==> config.mk <==
export PLATFORM = ihp-sg13g2
export DESIGN_NAME = fb_wr_sched
export DESIGN_NICKNAME = d
export VERILOG_FILES = /design/src/rtl/fb_wr_sched.sv
export SDC_FILE = /design/constraint.sdc
export NUM_CORES = 1
export LEC_CHECK = 0
export CAP_MARGIN = 10
export CORE_MARGIN = 20
export CORE_UTILIZATION = 45
export CTS_BUF_LIST = sg13g2_buf_16
export CTS_CLUSTER_DIAMETER = 80
export DETAILED_ROUTE_END_ITERATION = 6
export DONT_BUFFER_PORTS = 1
export SKIP_LAST_GASP = 1
export SLEW_MARGIN = 10
export SYNTH_ARGS = -nofsm -noshare
export SYNTH_HDL_FRONTEND = slang
export SYNTH_SLANG_ARGS = --single-unit
==> constraint.sdc <==
create_clock -name clk -period 4.28 [get_ports clk]
set_input_delay 0 -clock clk [delete_from_list [all_inputs] [get_ports clk]]
set_output_delay 0 -clock clk [all_outputs]
set_load 0.02 [all_outputs]
==> src/rtl/fb_wr_sched.sv <==
// Frame-buffer write scheduler: turns 8x8-block-ordered pixels into raster-addressed writes.
// The optional full-frame clear engine is built only when FB_SCHED_CLEAR_EN is defined.
module fb_wr_sched #(
   parameter int WIDTH      = 640,
   parameter int HEIGHT     = 480,
   parameter int ADDR_WIDTH = 19
) (
   input  logic                  clk,
   input  logic                  rst_n,
   input  logic                  frame_start,
   input  logic                  pix_valid,
   output logic                  pix_ready,
   input  logic [23:0]           pix_data,
   input  logic                  clear_req,
   input  logic [23:0]           clear_color,
   output logic                  clear_busy,
   output logic                  fb_wr_en,
   output logic [ADDR_WIDTH-1:0] fb_wr_addr,
   output logic [23:0]           fb_wr_data,
   output logic                  frame_done
);
   localparam int BXW = (WIDTH / 8 > 1) ? $clog2(WIDTH / 8) : 1;
   localparam logic [BXW-1:0]        BX_LAST   = BXW'(WIDTH / 8 - 1);
   localparam logic [ADDR_WIDTH-1:0] ROW_STEP  = ADDR_WIDTH'(WIDTH);
   localparam logic [ADDR_WIDTH-1:0] BLK_STEP  = ADDR_WIDTH'(8 * WIDTH);
   localparam logic [ADDR_WIDTH-1:0] LAST_BLK  = ADDR_WIDTH'((HEIGHT - 8) * WIDTH);
   localparam logic [ADDR_WIDTH-1:0] LAST_ADDR = ADDR_WIDTH'(WIDTH * HEIGHT - 1);
   localparam logic [ADDR_WIDTH-1:0] ZERO_ADDR = {ADDR_WIDTH{1'b0}};

   typedef enum logic [1:0] {
      S_IDLE   = 2'd0,
`ifdef FB_SCHED_CLEAR_EN
      S_CLEAR  = 2'd2,
`endif
      S_ACTIVE = 2'd1
   } state_t;

   state_t                state_q;
   logic [2:0]            px_q;
   logic [2:0]            py_q;
   logic [BXW-1:0]        bx_q;
   logic [ADDR_WIDTH-1:0] blk_base_q;
   logic [ADDR_WIDTH-1:0] row_off_q;
   logic                  pix_ready_q;
   logic                  clear_busy_q;
   logic                  fb_wr_en_q;
   logic [ADDR_WIDTH-1:0] fb_wr_addr_q;
   logic [23:0]           fb_wr_data_q;
   logic                  frame_done_q;
   logic                  accept_s;
   logic                  last_pix_s;
   logic                  frame_go_s;
   logic [ADDR_WIDTH-1:0] pix_addr_s;

`ifdef FB_SCHED_CLEAR_EN
   logic                  clear_pend_q;
   logic                  frame_pend_q;
   logic [23:0]           clr_color_q;
   logic [ADDR_WIDTH-1:0] clr_addr_q;
   assign frame_go_s = frame_start | frame_pend_q;
`else
   logic unused_clear_s;
   assign unused_clear_s = ^{clear_req, clear_color};
   assign frame_go_s     = frame_start;
`endif

   // Raster address = block-row base + row-within-block offset + column {bx,px}.
   assign pix_addr_s = blk_base_q + row_off_q + ADDR_WIDTH'({bx_q, px_q});
   assign accept_s   = pix_valid & pix_ready_q;
   assign last_pix_s = (px_q == 3'd7) && (py_q == 3'd7) && (bx_q == BX_LAST) && (blk_base_q == LAST_BLK);

   assign pix_ready  = pix_ready_q;
   assign clear_busy = clear_busy_q;
   assign fb_wr_en   = fb_wr_en_q;
   assign fb_wr_addr = fb_wr_addr_q;
   assign fb_wr_data = fb_wr_data_q;
   assign frame_done = frame_done_q;

   // Scheduler FSM with address counters and registered outputs.
   always_ff @(posedge clk or negedge rst_n) begin
      if (!rst_n) begin
         state_q      <= S_IDLE;
         px_q         <= 3'd0;
         py_q         <= 3'd0;
         bx_q         <= {BXW{1'b0}};
         blk_base_q   <= ZERO_ADDR;
         row_off_q    <= ZERO_ADDR;
         pix_ready_q  <= 1'b0;
         clear_busy_q <= 1'b0;
         fb_wr_en_q   <= 1'b0;
         fb_wr_addr_q <= ZERO_ADDR;
         fb_wr_data_q <= 24'h000000;
         frame_done_q <= 1'b0;
`ifdef FB_SCHED_CLEAR_EN
         clear_pend_q <= 1'b0;
         frame_pend_q <= 1'b0;
         clr_color_q  <= 24'h000000;
         clr_addr_q   <= ZERO_ADDR;
`endif
      end else begin
         fb_wr_en_q   <= 1'b0;
         frame_done_q <= 1'b0;
         case (state_q)
            S_IDLE: begin
`ifdef FB_SCHED_CLEAR_EN
               if (clear_req || clear_pend_q) begin
                  state_q      <= S_CLEAR;
                  clear_busy_q <= 1'b1;
                  clear_pend_q <= 1'b0;
                  clr_addr_q   <= ZERO_ADDR;
                  if (clear_req) clr_color_q <= clear_color;
                  if (frame_start) frame_pend_q <= 1'b1;
               end else
`endif
               if (frame_go_s) begin
                  state_q     <= S_ACTIVE;
                  pix_ready_q <= 1'b1;
                  px_q        <= 3'd0;
                  py_q        <= 3'd0;
                  bx_q        <= {BXW{1'b0}};
                  blk_base_q  <= ZERO_ADDR;
                  row_off_q   <= ZERO_ADDR;
`ifdef FB_SCHED_CLEAR_EN
                  frame_pend_q <= 1'b0;
`endif
               end
            end
            S_ACTIVE: begin
`ifdef FB_SCHED_CLEAR_EN
               if (clear_req) begin
                  clear_pend_q <= 1'b1;
                  clr_color_q  <= clear_color;
               end
`endif
               // A restart wins over a pixel offered in the same cycle.
               if (frame_start) begin
                  px_q       <= 3'd0;
                  py_q       <= 3'd0;
                  bx_q       <= {BXW{1'b0}};
                  blk_base_q <= ZERO_ADDR;
                  row_off_q  <= ZERO_ADDR;
               end else if (accept_s) begin
                  fb_wr_en_q   <= 1'b1;
                  fb_wr_addr_q <= pix_addr_s;
                  fb_wr_data_q <= pix_data;
                  px_q         <= px_q + 3'd1;
                  if (px_q == 3'd7) begin
                     py_q <= py_q + 3'd1;
                     if (py_q == 3'd7) begin
                        row_off_q <= ZERO_ADDR;
                        if (bx_q == BX_LAST) begin
                           bx_q       <= {BXW{1'b0}};
                           blk_base_q <= last_pix_s ? ZERO_ADDR : blk_base_q + BLK_STEP;
                        end else begin
                           bx_q <= bx_q + BXW'(1);
                        end
                     end else begin
                        row_off_q <= row_off_q + ROW_STEP;
                     end
                  end
                  if (last_pix_s) begin
                     frame_done_q <= 1'b1;
                     state_q      <= S_IDLE;
                     pix_ready_q  <= 1'b0;
                  end
               end
            end
`ifdef FB_SCHED_CLEAR_EN
            S_CLEAR: begin
               fb_wr_en_q   <= 1'b1;
               fb_wr_addr_q <= clr_addr_q;
               fb_wr_data_q <= clr_color_q;
               if (frame_start) frame_pend_q <= 1'b1;
               if (clr_addr_q == LAST_ADDR) begin
                  clr_addr_q   <= ZERO_ADDR;
                  frame_done_q <= 1'b1;
                  clear_busy_q <= 1'b0;
                  state_q      <= S_IDLE;
               end else begin
                  clr_addr_q <= clr_addr_q + ZERO_ADDR + ADDR_WIDTH'(1);
               end
            end
`endif
            default: begin
               state_q      <= S_IDLE;
               pix_ready_q  <= 1'b0;
               clear_busy_q <= 1'b0;
            end
         endcase
      end
   end
endmodule

# Word-level counts from Yosys, hierarchy flattened
# Cells that the tools add are included.
# op_classes
add_sub_neg	7
n_eq_ne	13
muxes	45
bitwise_logic	2
n_reduce_logical	11
# op_table
cell	n
2-to-1 mux 19 bit	11
one-hot mux 19 bit (2 select lines)	2
2-to-1 mux 7 bit	6
adder 19 x 10 -> 19 bit	1
adder 19 x 10 -> 19 bit (second input constant)	1
adder 19 x 13 -> 19 bit (second input constant)	1
adder 19 bit	1
equality test 19 bit (second input constant)	1
2-to-1 mux 3 bit	6
one-hot mux 7 bit (2 select lines)	1
!= test 3 bit (second input constant)	4
one-hot mux 3 bit (2 select lines)	2
2-to-1 mux 1 bit	11
2-to-1 mux 2 bit	4
!= test 2 bit (second input constant)	4
AND reduction 4 bit	2
adder 7 x 1 -> 7 bit (second input constant)	1
equality test 7 bit (second input constant)	1
adder 3 x 1 -> 3 bit (second input constant)	2
equality test 3 bit (second input constant)	2
AND reduction 3 bit	2
AND reduction 6 bit	1
AND reduction 5 bit	1
one-hot mux 2 bit (2 select lines)	1
7 further kinds	9
# totals
regBits	99
inputBits	53
out_inout_bits	47
wordCells	89

# Longest topological paths before layout
# Gate-level depths: netlist of the first run.
# logic_depth
word_depth	11
mapped_depth	10
mapped_depth_nobuf	7

# Worst setup path before layout of the first run
# No wires, ideal clock.
# synth_timing
path_kind	reg-to-reg
startpoint	register pix_ready_q, in the netlist pix_ready
endpoint	register row_off_q[18]
setup_time_ns	0.120
arrival_ns	1.317
t_required_ns	4.160
slack_ns	2.843
path_stages_with_launch	11
n_path_buf	3
synth_period_minus_slack_ns	1.437
cell_sequence	dfrbpq_1 -> and2_1 -> buf_2 -> a21o_2 -> buf_8 -> and3_2 -> and4_1 -> buf_2 -> nand4_1 -> xor2_1 -> nor2_2
# synth_via
elab_chain_len	3
# synth_rtl
item	line	source
from (decl)	44	logic pix_ready_q;
from (signal assigned)	88	pix_ready_q <= 1'b0;
from (signal assigned)	117	pix_ready_q <= 1'b1;
from (signal assigned)	164	pix_ready_q <= 1'b0;
bitwise AND 1 bit	69	assign accept_s = pix_valid & pix_ready_q;
!= test 3 bit (no source line)	n/a	
AND reduction 4 bit (no source line)	n/a	
to (signal assigned)	158	row_off_q <= row_off_q + ROW_STEP;
to (decl)	43	logic [ADDR_WIDTH-1:0] row_off_q;
# No other way between the ends.
# A chain may end at the register's enable or synchronous reset.

# Worst setup path after layout of the first run
# layout_timing
startpoint	register pix_ready_q, in the netlist pix_ready
endpoint	register fb_wr_data_q[20], in the netlist fb_wr_data[20]
# layout_via
elab_chain_len	2
# layout_rtl
item	line	source
bitwise AND 1 bit	69	
AND reduction 3 bit (no source line)	n/a	
to (signal assigned)	145	fb_wr_data_q <= pix_data;
to (decl)	48	logic [23:0] fb_wr_data_q;
# No other way between the ends.

==> reports/summary.txt, run 1 <==
Die Y: 171.5 um
Vias in the first global route: 3,078
Combinational fraction of design power: 5.6%
Worst skew pair latency: 210 ps
Crit path kind: reg2reg
Slew at the pin closest to its max-slew limit: 367.1 ps
Syn_nets: 496
Failing checks: fanout limit
Syn Area/Cell: 17.55 sq um
Max clock buf depth: 2
Synth cell types: 36
Routed WL per cell: 28.79 um
DR DRC count: 0
Cell Area, Synth: 7777 sq um
Post-DR vias/cell: 6.567
Post-synthesis sequential area ratio: 50.40%
Post-Syn Instances: 443
Pins Over Slew Limit: 0
Slew margin rel.: 85.36%
Pleak: 570.2 nW
Share of layout cells above drive strength 1: 5.649%
Tap cells: 0
Crit. End Element: flip-flop
Post-detailed-route count of antenna-violating nets: 0
Internal Power: 0.001726 W
Clock sink count: 80
GRT overflow: 0
Die ar.: 29,400 sq um
Pin count of the biggest net entering global routing: 75
Die W: 171.5 um
Initial DRC count: 156
Final Core Density: 51.97%
Yosys warning total: 1
Worst Path Required: 4370 ps
Antenna violations before repair: 0
Number of setup buffers added after CTS: 0
Final Skew: 3.225 ps
Minimum clock period: 1782 ps
H-tree depth: 4
First-pass GRT wire length: 20,670 um
DP HPWL: 9189 um
HP Class: in2reg
Starting Density: 46.18%
Part of the power in registers: 55.7%
Arr. time, crit path: 1870 ps
Final hold violation count: 0
PortBufs: 0
Status: finished, violations left
Main flop type after synthesis: dfrbpq_1
Crit-path max FO: 8
Worst-path clk slew: 20 ps
Register bit total from synthesis: 80
Critical Path Source Type: flip-flop
Root Driver: buf_16
Max Fclk: 561.0 MHz
Sw Ratio: 17.17%
Setup TNS: 0 ps
P_sw: 0.0003579 W
Flop-to-flop setup slack: 2500 ps
Period utilisation layout: 41.65%
Max IR drop VDD: 0.008664 V
Drt first pass iters: 4
Setup violators final: 0
Final #Nets: 533
Core area: 16,840 sq um
Gp weighted congestion: 0.4686
Row count: 34
Total track usage: 6.235%
Via count: 3,139
Clock Power Share: 38.7%
Area Overhead vs Synth: 12.55%
Antenna diodes: 0
Pwr Density: 238.1 nW/um^2
RSZ-0062 raised after global routing: no
IO Count: 100
Number of max-cap violations: 0
Max-fanout violation count: 1
CTS tree: built
Num CTS Buffers: 17
WL final: 13,760 um
==> stage by stage <==
step	worst slack [ps]	cells	power [W]	instance area (sq um)	hold slack, ps
final	2498	478	0.002084	8753	48.69
after global routing	2334	478	0.002144	8753	62.57
after CTS	2197	464	0.002094	8651	41.71
after detailed placement	2459	420	0.001257	7439	65.20
after global placement	2524	420	0.001252	7439	63.99
after floorplan	2843	443	0.001249	7777	97.01
==> cells in the mapped netlist (2+ instances only) <==
| cell type | instances | share of area (%) |
|---|---|---|
| buf_2 | 16 | 1.9 |
| and3_1 | 3 | 0.49 |
| buf_4 | 3 | 0.56 |
| nand2_2 | 2 | 0.28 |
| xnor2_1 | 27 | 5.0 |
| nor4_1 | 2 | 0.28 |
| or3_1 | 2 | 0.33 |
| dfrbpq_1 | 80 | 50 |
| a21oi_1 | 12 | 1.4 |
| o21ai_1 | 57 | 6.6 |
| and3_2 | 2 | 0.33 |
| and4_1 | 4 | 0.75 |
| a22oi_1 | 4 | 0.56 |
| nand4_1 | 10 | 1.4 |
| nand2b_1 | 10 | 1.2 |
| and2_1 | 9 | 1.0 |
| buf_1 | 16 | 1.5 |
| a221oi_1 | 3 | 0.56 |
| nor2b_1 | 6 | 0.70 |
| nand3b_1 | 2 | 0.33 |
| nor2_1 | 39 | 3.6 |
| nand2_1 | 50 | 4.7 |
| inv_1 | 8 | 0.56 |
| xor2_1 | 15 | 2.8 |
| nor2_2 | 3 | 0.42 |
| nand3_1 | 11 | 1.3 |
| mux2_1 | 32 | 7.5 |
| nor3_1 | 3 | 0.35 |
| buf_8 | 5 | 1.5 |
==> worst max-delay path: stages (launching register included) <==
cell	delay, ps
dfrbpq_1	290
nor2b_1	340
nand2_1	120
inv_1	180
buf_1	240
buf_1	270
mux2_1	220
==> final cells by class <==
| type | count | area (sq um) |
|---|---|---|
| multi-input cells | 313 | 3338 |
| flip-flops and latches | 80 | 3919 |
| clock buffers | 17 | 771.1 |
| tie cells | 1 | 7.258 |
| fillers | 893 | 8089 |
| inverters | 8 | 43.55 |
| repair buffers | 59 | 673.1 |
==> logic make-up (layout without fill, tap and decap cells) <==
group	Yosys count	after routing	synth area share [%]
other	1	1	0.09333
buffers and inverters	49	84	6.580
and+or+nand+nor	160	160	17.85
muxes	33	33	7.723
DFF	80	80	50.40
xor gates and xnor gates	42	42	7.840
AOI/OAI and AO/OA	78	78	9.518
==> layer usage <==
layer | up-vias | track usage [%] | wire length (um)
Metal2 | 1464 | 15.15 | 6844
Metal4 | 0 | 0 | 212
Metal5 | - | 0 | 0
Metal3 | 48 | 10.33 | 6706
Metal1 | 1627 | - | -
==> cells in the final DEF, fill, tap and decap left out, types with 2 or more instances in the layout <==
| cell | instances |
|---|---|
| and2_1 | 9 |
| nor3_1 | 3 |
| nand3_1 | 11 |
| mux2_1 | 32 |
| nand3b_1 | 2 |
| buf_16 | 17 |
| and3_2 | 2 |
| and4_1 | 4 |
| nor2_2 | 3 |
| nand4_1 | 10 |
| nor2b_1 | 6 |
| nand2_1 | 50 |
| nand2b_1 | 10 |
| a21oi_1 | 12 |
| xor2_1 | 15 |
| and3_1 | 3 |
| or3_1 | 2 |
| a22oi_1 | 4 |
| xnor2_1 | 27 |
| nor4_1 | 2 |
| buf_1 | 32 |
| dlygate4sd3_1 | 27 |
| dfrbpq_1 | 80 |
| inv_1 | 8 |
| o21ai_1 | 57 |
| nand2_2 | 2 |
| a221oi_1 | 3 |
| nor2_1 | 39 |
==> state kept, by name, indices dropped and copies added, names as in the netlist <==
signal      flops
row_off_q      12
fb_wr_addr     19
frame_done      1
px_q            3
py_q            3
bx_q            7
blk_base_q      9
fb_wr_data     24
pix_ready       1
fb_wr_en        1
==> path summary, 6_finish.rpt <==
| path | depth (start not counted) | endpoint | start |
|---|---|---|---|
| setup / recovery | 6 | fb_wr_data[20] | pix_ready |
| hold / removal | 3 | bx_q[2] | frame_start |
| setup reg to reg | 6 | fb_wr_data[20] | pix_ready |
| hold reg to reg | 2 | blk_base_q[12] | blk_base_q[12] |
| max in group asynchronous | 6 | fb_wr_addr[7] | rst_n |
| min in group asynchronous | 1 | fb_wr_data[9] | rst_n |
==> what timing repair did <==
item                      in CTS  in global routing
hold endpoints to repair     114                  0
hold buffers                  27                  0
resized for setup              0                  0
==> power groups by stage <==
| stage | combinational [W] | sequential [W] | clock, W |
|---|---|---|---|
| after floorplan | 0.000100 | 0.00115 | 0 |
| after global placement | 0.0000840 | 0.00117 | 0 |
| after detailed placement | 0.0000867 | 0.00117 | 0 |
| after CTS | 0.000114 | 0.00117 | 0.000813 |
| after global routing | 0.000131 | 0.00117 | 0.000844 |
| final | 0.000117 | 0.00116 | 0.000806 |
Note: power is estimated with default switching activity, not from simulation.
==> run 2, diff against run 1 <==
--- a/config.mk
+++ b/config.mk
@@ -5,6 +5,7 @@
 export SDC_FILE = /design/constraint.sdc
 export NUM_CORES = 1
 export LEC_CHECK = 0
+export ABC_AREA = 1
 export CAP_MARGIN = 10
 export CORE_MARGIN = 20
 export CORE_UTILIZATION = 45
==> constraint.sdc (replaced) <==
create_clock -name clk -period 1.9 [get_ports clk]
set_input_delay 0 -clock clk [delete_from_list [all_inputs] [get_ports clk]]
set_output_delay 0 -clock clk [all_outputs]
set_load 0.02 [all_outputs]
==> run 2 against run 1 <==
The run still ends with fanout limit unresolved. Critical path depth up 11. Combinational power increased to 3.6 times the previous value. Synthesized cell count down 4.3%. Worst hold slack got worse by 32 ps. Highest routed layer unchanged.
==> reports/summary.txt, run 2 <==
Antenna diodes: 0
Minimum clock period: 1560 ps
RSZ-0062 raised after global routing: no
Gp weighted congestion: 0.4891
Final #Nets: 531
Max reg flops: 24
Inst Count DP: 431
Metal4 global-route usage: 0%
Period utilisation layout: 82.12%
Root Driver: buf_16
Yosys top cell by area: dfrbpq_1
Crit path max-delay family: simple AND/OR/NAND/NOR gates
Synth top area cells: dfrbpq_1 56%, nor2_1 6.3%, mux2_1 6.2%
Pleak: 483.7 nW
Max Fclk: 640.9 MHz
Max IR drop VDD: 0.01159 V
Slew margin rel.: 67.78%
Clock sink count: 80
CTS tree: built
Tap cells: 0
Buf/Inv on CP: 6
Busiest grt layer: Metal2
Num CTS Buffers: 17
Crit path largest cell delay: 260 ps
Cell Area, Synth: 7022 sq um
Total track usage: 6.176%
Total power: 0.005088 W
Number of max-cap violations: 0
Pin count of the biggest net entering global routing: 81
Core area: 15,040 sq um
Worst Path Required: 1990 ps
Commonest cells in the netlist: 80 x dfrbpq_1, 61 x nor2_1, 54 x nand2_1
Post-synth top area share: 55.81%
Area Overhead vs Synth: 19.17%
Most common cell after layout, fill and taps aside: dfrbpq_1
DP HPWL: 8444 um
Pins Over Slew Limit: 0
Antenna violations before repair: 0
Post-DR vias/cell: 6.023
Setup TNS: 0 ps
Metal2 Usage GRT: 14.60%
Worst-path clk slew: 20 ps
Fillers: 759
HP Class: in2async
Via count: 2,867
Synth cell types: 24
Pwr Density: 608.0 nW/um^2
Crit. End Element: flip-flop
IO Count: 100
Post-synthesis sequential area ratio: 55.81%
Starting Density: 46.69%
Routed WL per cell: 25.65 um
Syn Area/Cell: 16.56 sq um
Die W: 164.9 um
Failing checks: fanout limit
Yosys warning total: 1
First-pass GRT wire length: 18,710 um
Die Y: 164.9 um
Crit-path max FO: 5
Syn_nets: 477
Row count: 32
Status: finished, violations left
Max clock buf depth: 2
Arr. time, crit path: 1650 ps
Final cell count without fillers: 476
H-tree depth: 4
PortBufs: 0
Critical Path Source Type: flip-flop
Die ar.: 27,200 sq um
Setup violators final: 0
Drt first pass iters: 4
Register bit total from synthesis: 80
Post-detailed-route count of antenna-violating nets: 0
Worst skew pair latency: 210 ps
Max-fanout violation count: 3
Metal3 Usage GRT: 10.54%
CP Cell Sequence: a21oi_1 > inv_1 > o21ai_1 > buf_1 > nor2b_2 > and2_1 > nand2_1 > inv_2 > nand2_2 > inv_2 > nand2_2 > inv_2 > nand2_2 > inv_2 > nand2_2 > o21ai_1 > a21oi_1
Crit path kind: reg2reg
Resize count post-CTS: 0
Number of setup buffers added after CTS: 0
DR DRC count: 0
Commonest cells after routing, fill and taps aside: 80 x dfrbpq_1, 61 x nor2_1, 54 x nand2_1, 46 x inv_1, 44 x a21oi_1
WL final: 12,210 um
Critical path's slowest cell: dfrbpq_1
Area of the multi-input gates: 2725 sq um
Main flop type after synthesis: dfrbpq_1
Final Skew: 6.811 ps
Initial DRC count: 96
Post-Syn Instances: 424
Share of layout cells above drive strength 1: 7.983%
Hold Slack: 16.24 ps
Slew at the pin closest to its max-slew limit: 807.8 ps
Final hold violation count: 0
GRT overflow: 0
CTS Hold Bufs: 25
Reg area: 3919 sq um
Top-count cell post-synth: dfrbpq_1
Vias in the first global route: 2,934
## run 2: cell count changes in the layout (fill, tap and decap cells not counted), moves of 8 or more
cell     delta
a21oi_1    +32
mux2_1      -8
nor2_1     +22
buf_1      -21
o21ai_1    -41
xnor2_1    -11
inv_1      +38
nor3_1     +12
nand4_1     -8
## run 2: final timing paths
path                              from              to  slack [ps]  cells past startpoint
setup / recovery             pix_ready   row_off_q[18]         340                     17
hold / removal                   rst_n  fb_wr_addr[18]          20                      1
setup reg to reg             pix_ready   row_off_q[18]         340                     17
hold reg to reg                py_q[1]         py_q[1]         280                      2
max in group asynchronous        rst_n  fb_wr_data[13]         880                      1
min in group clk           frame_start  blk_base_q[16]          20                      3
## run 2: logic make-up (layout without fill, tap and decap cells)
family / count (synthesis) / count (layout) / synth area share [%]
AO/OA/AOI/OAI: 62 / 62 / 8.061
flip-flops: 80 / 80 / 55.81
other: 1 / 1 / 0.1034
multiplexers: 24 / 24 / 6.202
buffers and inverters: 62 / 114 / 5.271
XOR/XNOR: 25 / 25 / 5.168
AND/OR/NAND/NOR: 170 / 170 / 19.38
## run 2: layout make-up
type | instances | share of cell area [%]
sequential | 80 | 46.83
multi-input combinational | 281 | 32.57
clock buffer | 17 | 9.215
timing repair buffer | 44 | 7.654
inverter | 53 | 3.643
tie | 1 | 0.08673
## run 2: stage by stage
stage,worst slack (ps),utilization (%),area [sq um]
finish,339.7,55.65,8368
global route,179.2,55.65,8368
CTS,331.4,55.13,8290
detailed placement,338.4,47.29,7111
global placement,345.4,47.29,7111
floorplan,454.6,-,7022
## run 2: power by group
group | switching, W | internal (W)
clock network | 0.000534 | 0.00129
registers | 0.000224 | 0.00261
logic | 0.000220 | 0.000207
total | 0.000978 | 0.00411
## run 2: layer usage
layer	up-vias	wire length, um
Metal4	0	138
Metal3	27	6108
Metal2	1294	5963
Metal1	1546	-
Metal5	-	0
==> run 3, diff against run 2 <==
==> constraint.sdc (replaced) <==
create_clock -name clk -period 1.49 [get_ports clk]
set_input_delay 0 -clock clk [delete_from_list [all_inputs] [get_ports clk]]
set_output_delay 0 -clock clk [all_outputs]
set_load 0.02 [all_outputs]
==> run 3 against run 2 <==
The run still ends with fanout limit unresolved. Sequential share of layout area decreased by 1.7 points. Register-to-register slack got worse by 240 ps. Power increased by 29%. Final cell count increased by 7.1%. Flip-flop and latch count unchanged. Setup slack got worse by 240 ps.
==> reports/summary.txt, run 3 (same netlist as run 2, synthesis figures left out) <==
Drt first pass iters: 4
Max clock buf depth: 2
Slew margin rel.: 89.65%
Share of layout cells above drive strength 1: 13.92%
DR DRC count: 0
Crit path kind: reg2reg
Vias in the first global route: 3,013
Routed WL per cell: 25.55 um
Die W: 164.9 um
Pleak: 457.5 nW
CTS tree: built
Root Driver: buf_16
Part of the power in registers: 55.5%
DP HPWL: 8880 um
Max Fclk: 717.2 MHz
Starting Density: 46.69%
Status: finished, violations left
Combinational fraction of design power: 9.2%
Worst-path clk slew: 20 ps
Arr. time, crit path: 1480 ps
Post-DR vias/cell: 5.845
Clock Power Share: 35.3%
Area Overhead vs Synth: 24.13%
Number of max-cap violations: 0
Most common cell after layout, fill and taps aside: dfrbpq_1
Critical Path Source Type: flip-flop
Max IR drop VDD: 0.01652 V
Final #Nets: 565
H-tree depth: 4
First-pass GRT wire length: 19,480 um
PortBufs: 0
Final Core Density: 57.96%
Die Y: 164.9 um
Final Skew: 31.47 ps
Pin count of the biggest net entering global routing: 81
Row count: 32
Metal3 Usage GRT: 10.72%
HP Class: in2reg
Total track usage: 6.439%
Metal4 global-route usage: 0%
Max-fanout violation count: 2
Final hold violation count: 0
Hold Slack: 50.96 ps
GRT overflow: 0
IO Count: 100
Minimum clock period: 1394 ps
Post-detailed-route count of antenna-violating nets: 0
Antenna violations before repair: 0
Metal2 Usage GRT: 15.56%
Max reg flops: 24
Tap cells: 0
Failing checks: fanout limit
Sw Ratio: 19.36%
Crit-path max FO: 7
Core area: 15,040 sq um
Commonest cells after routing, fill and taps aside: 74 x dfrbpq_1, 56 x nor2_1, 45 x buf_1, 44 x inv_1, 44 x a21oi_1
Pins Over Slew Limit: 0
Initial DRC count: 99
WL final: 13,030 um
Die ar.: 27,200 sq um
RSZ-0062 raised after global routing: yes
Clock sink count: 80
Busiest grt layer: Metal2
P_sw: 0.001267 W
Worst Path Required: 1570 ps
Slew at the pin closest to its max-slew limit: 259.6 ps
Internal Power: 0.005275 W
Period utilisation layout: 93.58%
Gp weighted congestion: 0.4878
Pwr Density: 750.6 nW/um^2
Worst skew pair latency: 230 ps
Num CTS Buffers: 17
Antenna diodes: 0
Setup violators final: 0
Crit. End Element: flip-flop
Via count: 2,981
run 3: cell types whose count changed in the layout (fill, tap and decap cells not counted), moves of 2 or more:
cell,change
dfrbpq_1,-6
nor2_2,+5
inv_1,-2
nand2_1,-15
nor2_1,-5
nand2_2,+15
buf_1,+34
dfrbpq_2,+6
inv_2,+2
run 3: worst paths after layout:
check | startpoint | endpoint | slack, ps | cells after the start
max in group asynchronous | rst_n | bx_q[3] | 780 | 2
setup / recovery | blk_base_q[10] | fb_wr_addr[17] | 100 | 13
setup reg to reg | blk_base_q[10] | fb_wr_addr[17] | 100 | 13
hold / removal | frame_start | row_off_q[8] | 50 | 5
min in group asynchronous | rst_n | blk_base_q[12] | 500 | 1
hold reg to reg | py_q[1] | py_q[1] | 290 | 2
run 3: power by group through the flow:
stage	clock (W)	sequential, W	combinational, W
after floorplan	0	0.00357	0.000385
after global placement	0	0.00364	0.000466
after detailed placement	0	0.00364	0.000476
after CTS	0.00234	0.00363	0.000524
after global routing	0.00245	0.00366	0.000678
final	0.00231	0.00363	0.000603
run 3: through the flow:
stage / area [sq um] / std cells / setup TNS [ps] / setup WS, ps / total power, W
6_report: 8716 / 510 / 0 / 95.63 / 0.006542
5_1_grt: 8716 / 510 / -380.8 / -78.99 / 0.006788
4_1_cts: 8397 / 489 / 0 / 14.99 / 0.006491
3_5_place_dp: 7194 / 445 / 0 / 18.38 / 0.004120
3_3_place_gp: 7194 / 445 / 0 / 38.27 / 0.004105
2_1_floorplan: 7022 / 424 / 0 / 44.62 / 0.003957
run 3: routing by layer:
| metal | share of wire (%) | wire [um] |
|---|---|---|
| Metal2 | 51 | 6633 |
| Metal4 | 1.4 | 188 |
| Metal5 | 0 | 0 |
| Metal3 | 48 | 6210 |
run 3: worst max-delay path: stages, from the launching register on:
cell and delay, ps:
dfrbpq_1 240, xnor2_1 140, nor2_1 100, o21ai_1 100, nand2_2 50, nand2_1 50, o21ai_1 140, nand2_2 80
nand2_2 50, nand3_1 100, nand2_1 60, nand2_1 60, nand3_1 60, nand2_1 50
run 3: cell type report:
class / count / area, sq um
clock buffer: 17 / 771.1
fill: 788 / 6321
inverter: 53 / 308.4
multi-input combinational: 281 / 2827
sequential: 80 / 3930
tie: 1 / 7.258
timing repair buffer: 78 / 872.7
run 3: what timing repair did:
item                       in CTS  in global routing
hold endpoints to repair      111                 75
hold buffers                   26                  2
setup buffers                   1                 19
gates resized for setup         0                 35
setup endpoints to repair       1                 18
pin swaps                       0                 13
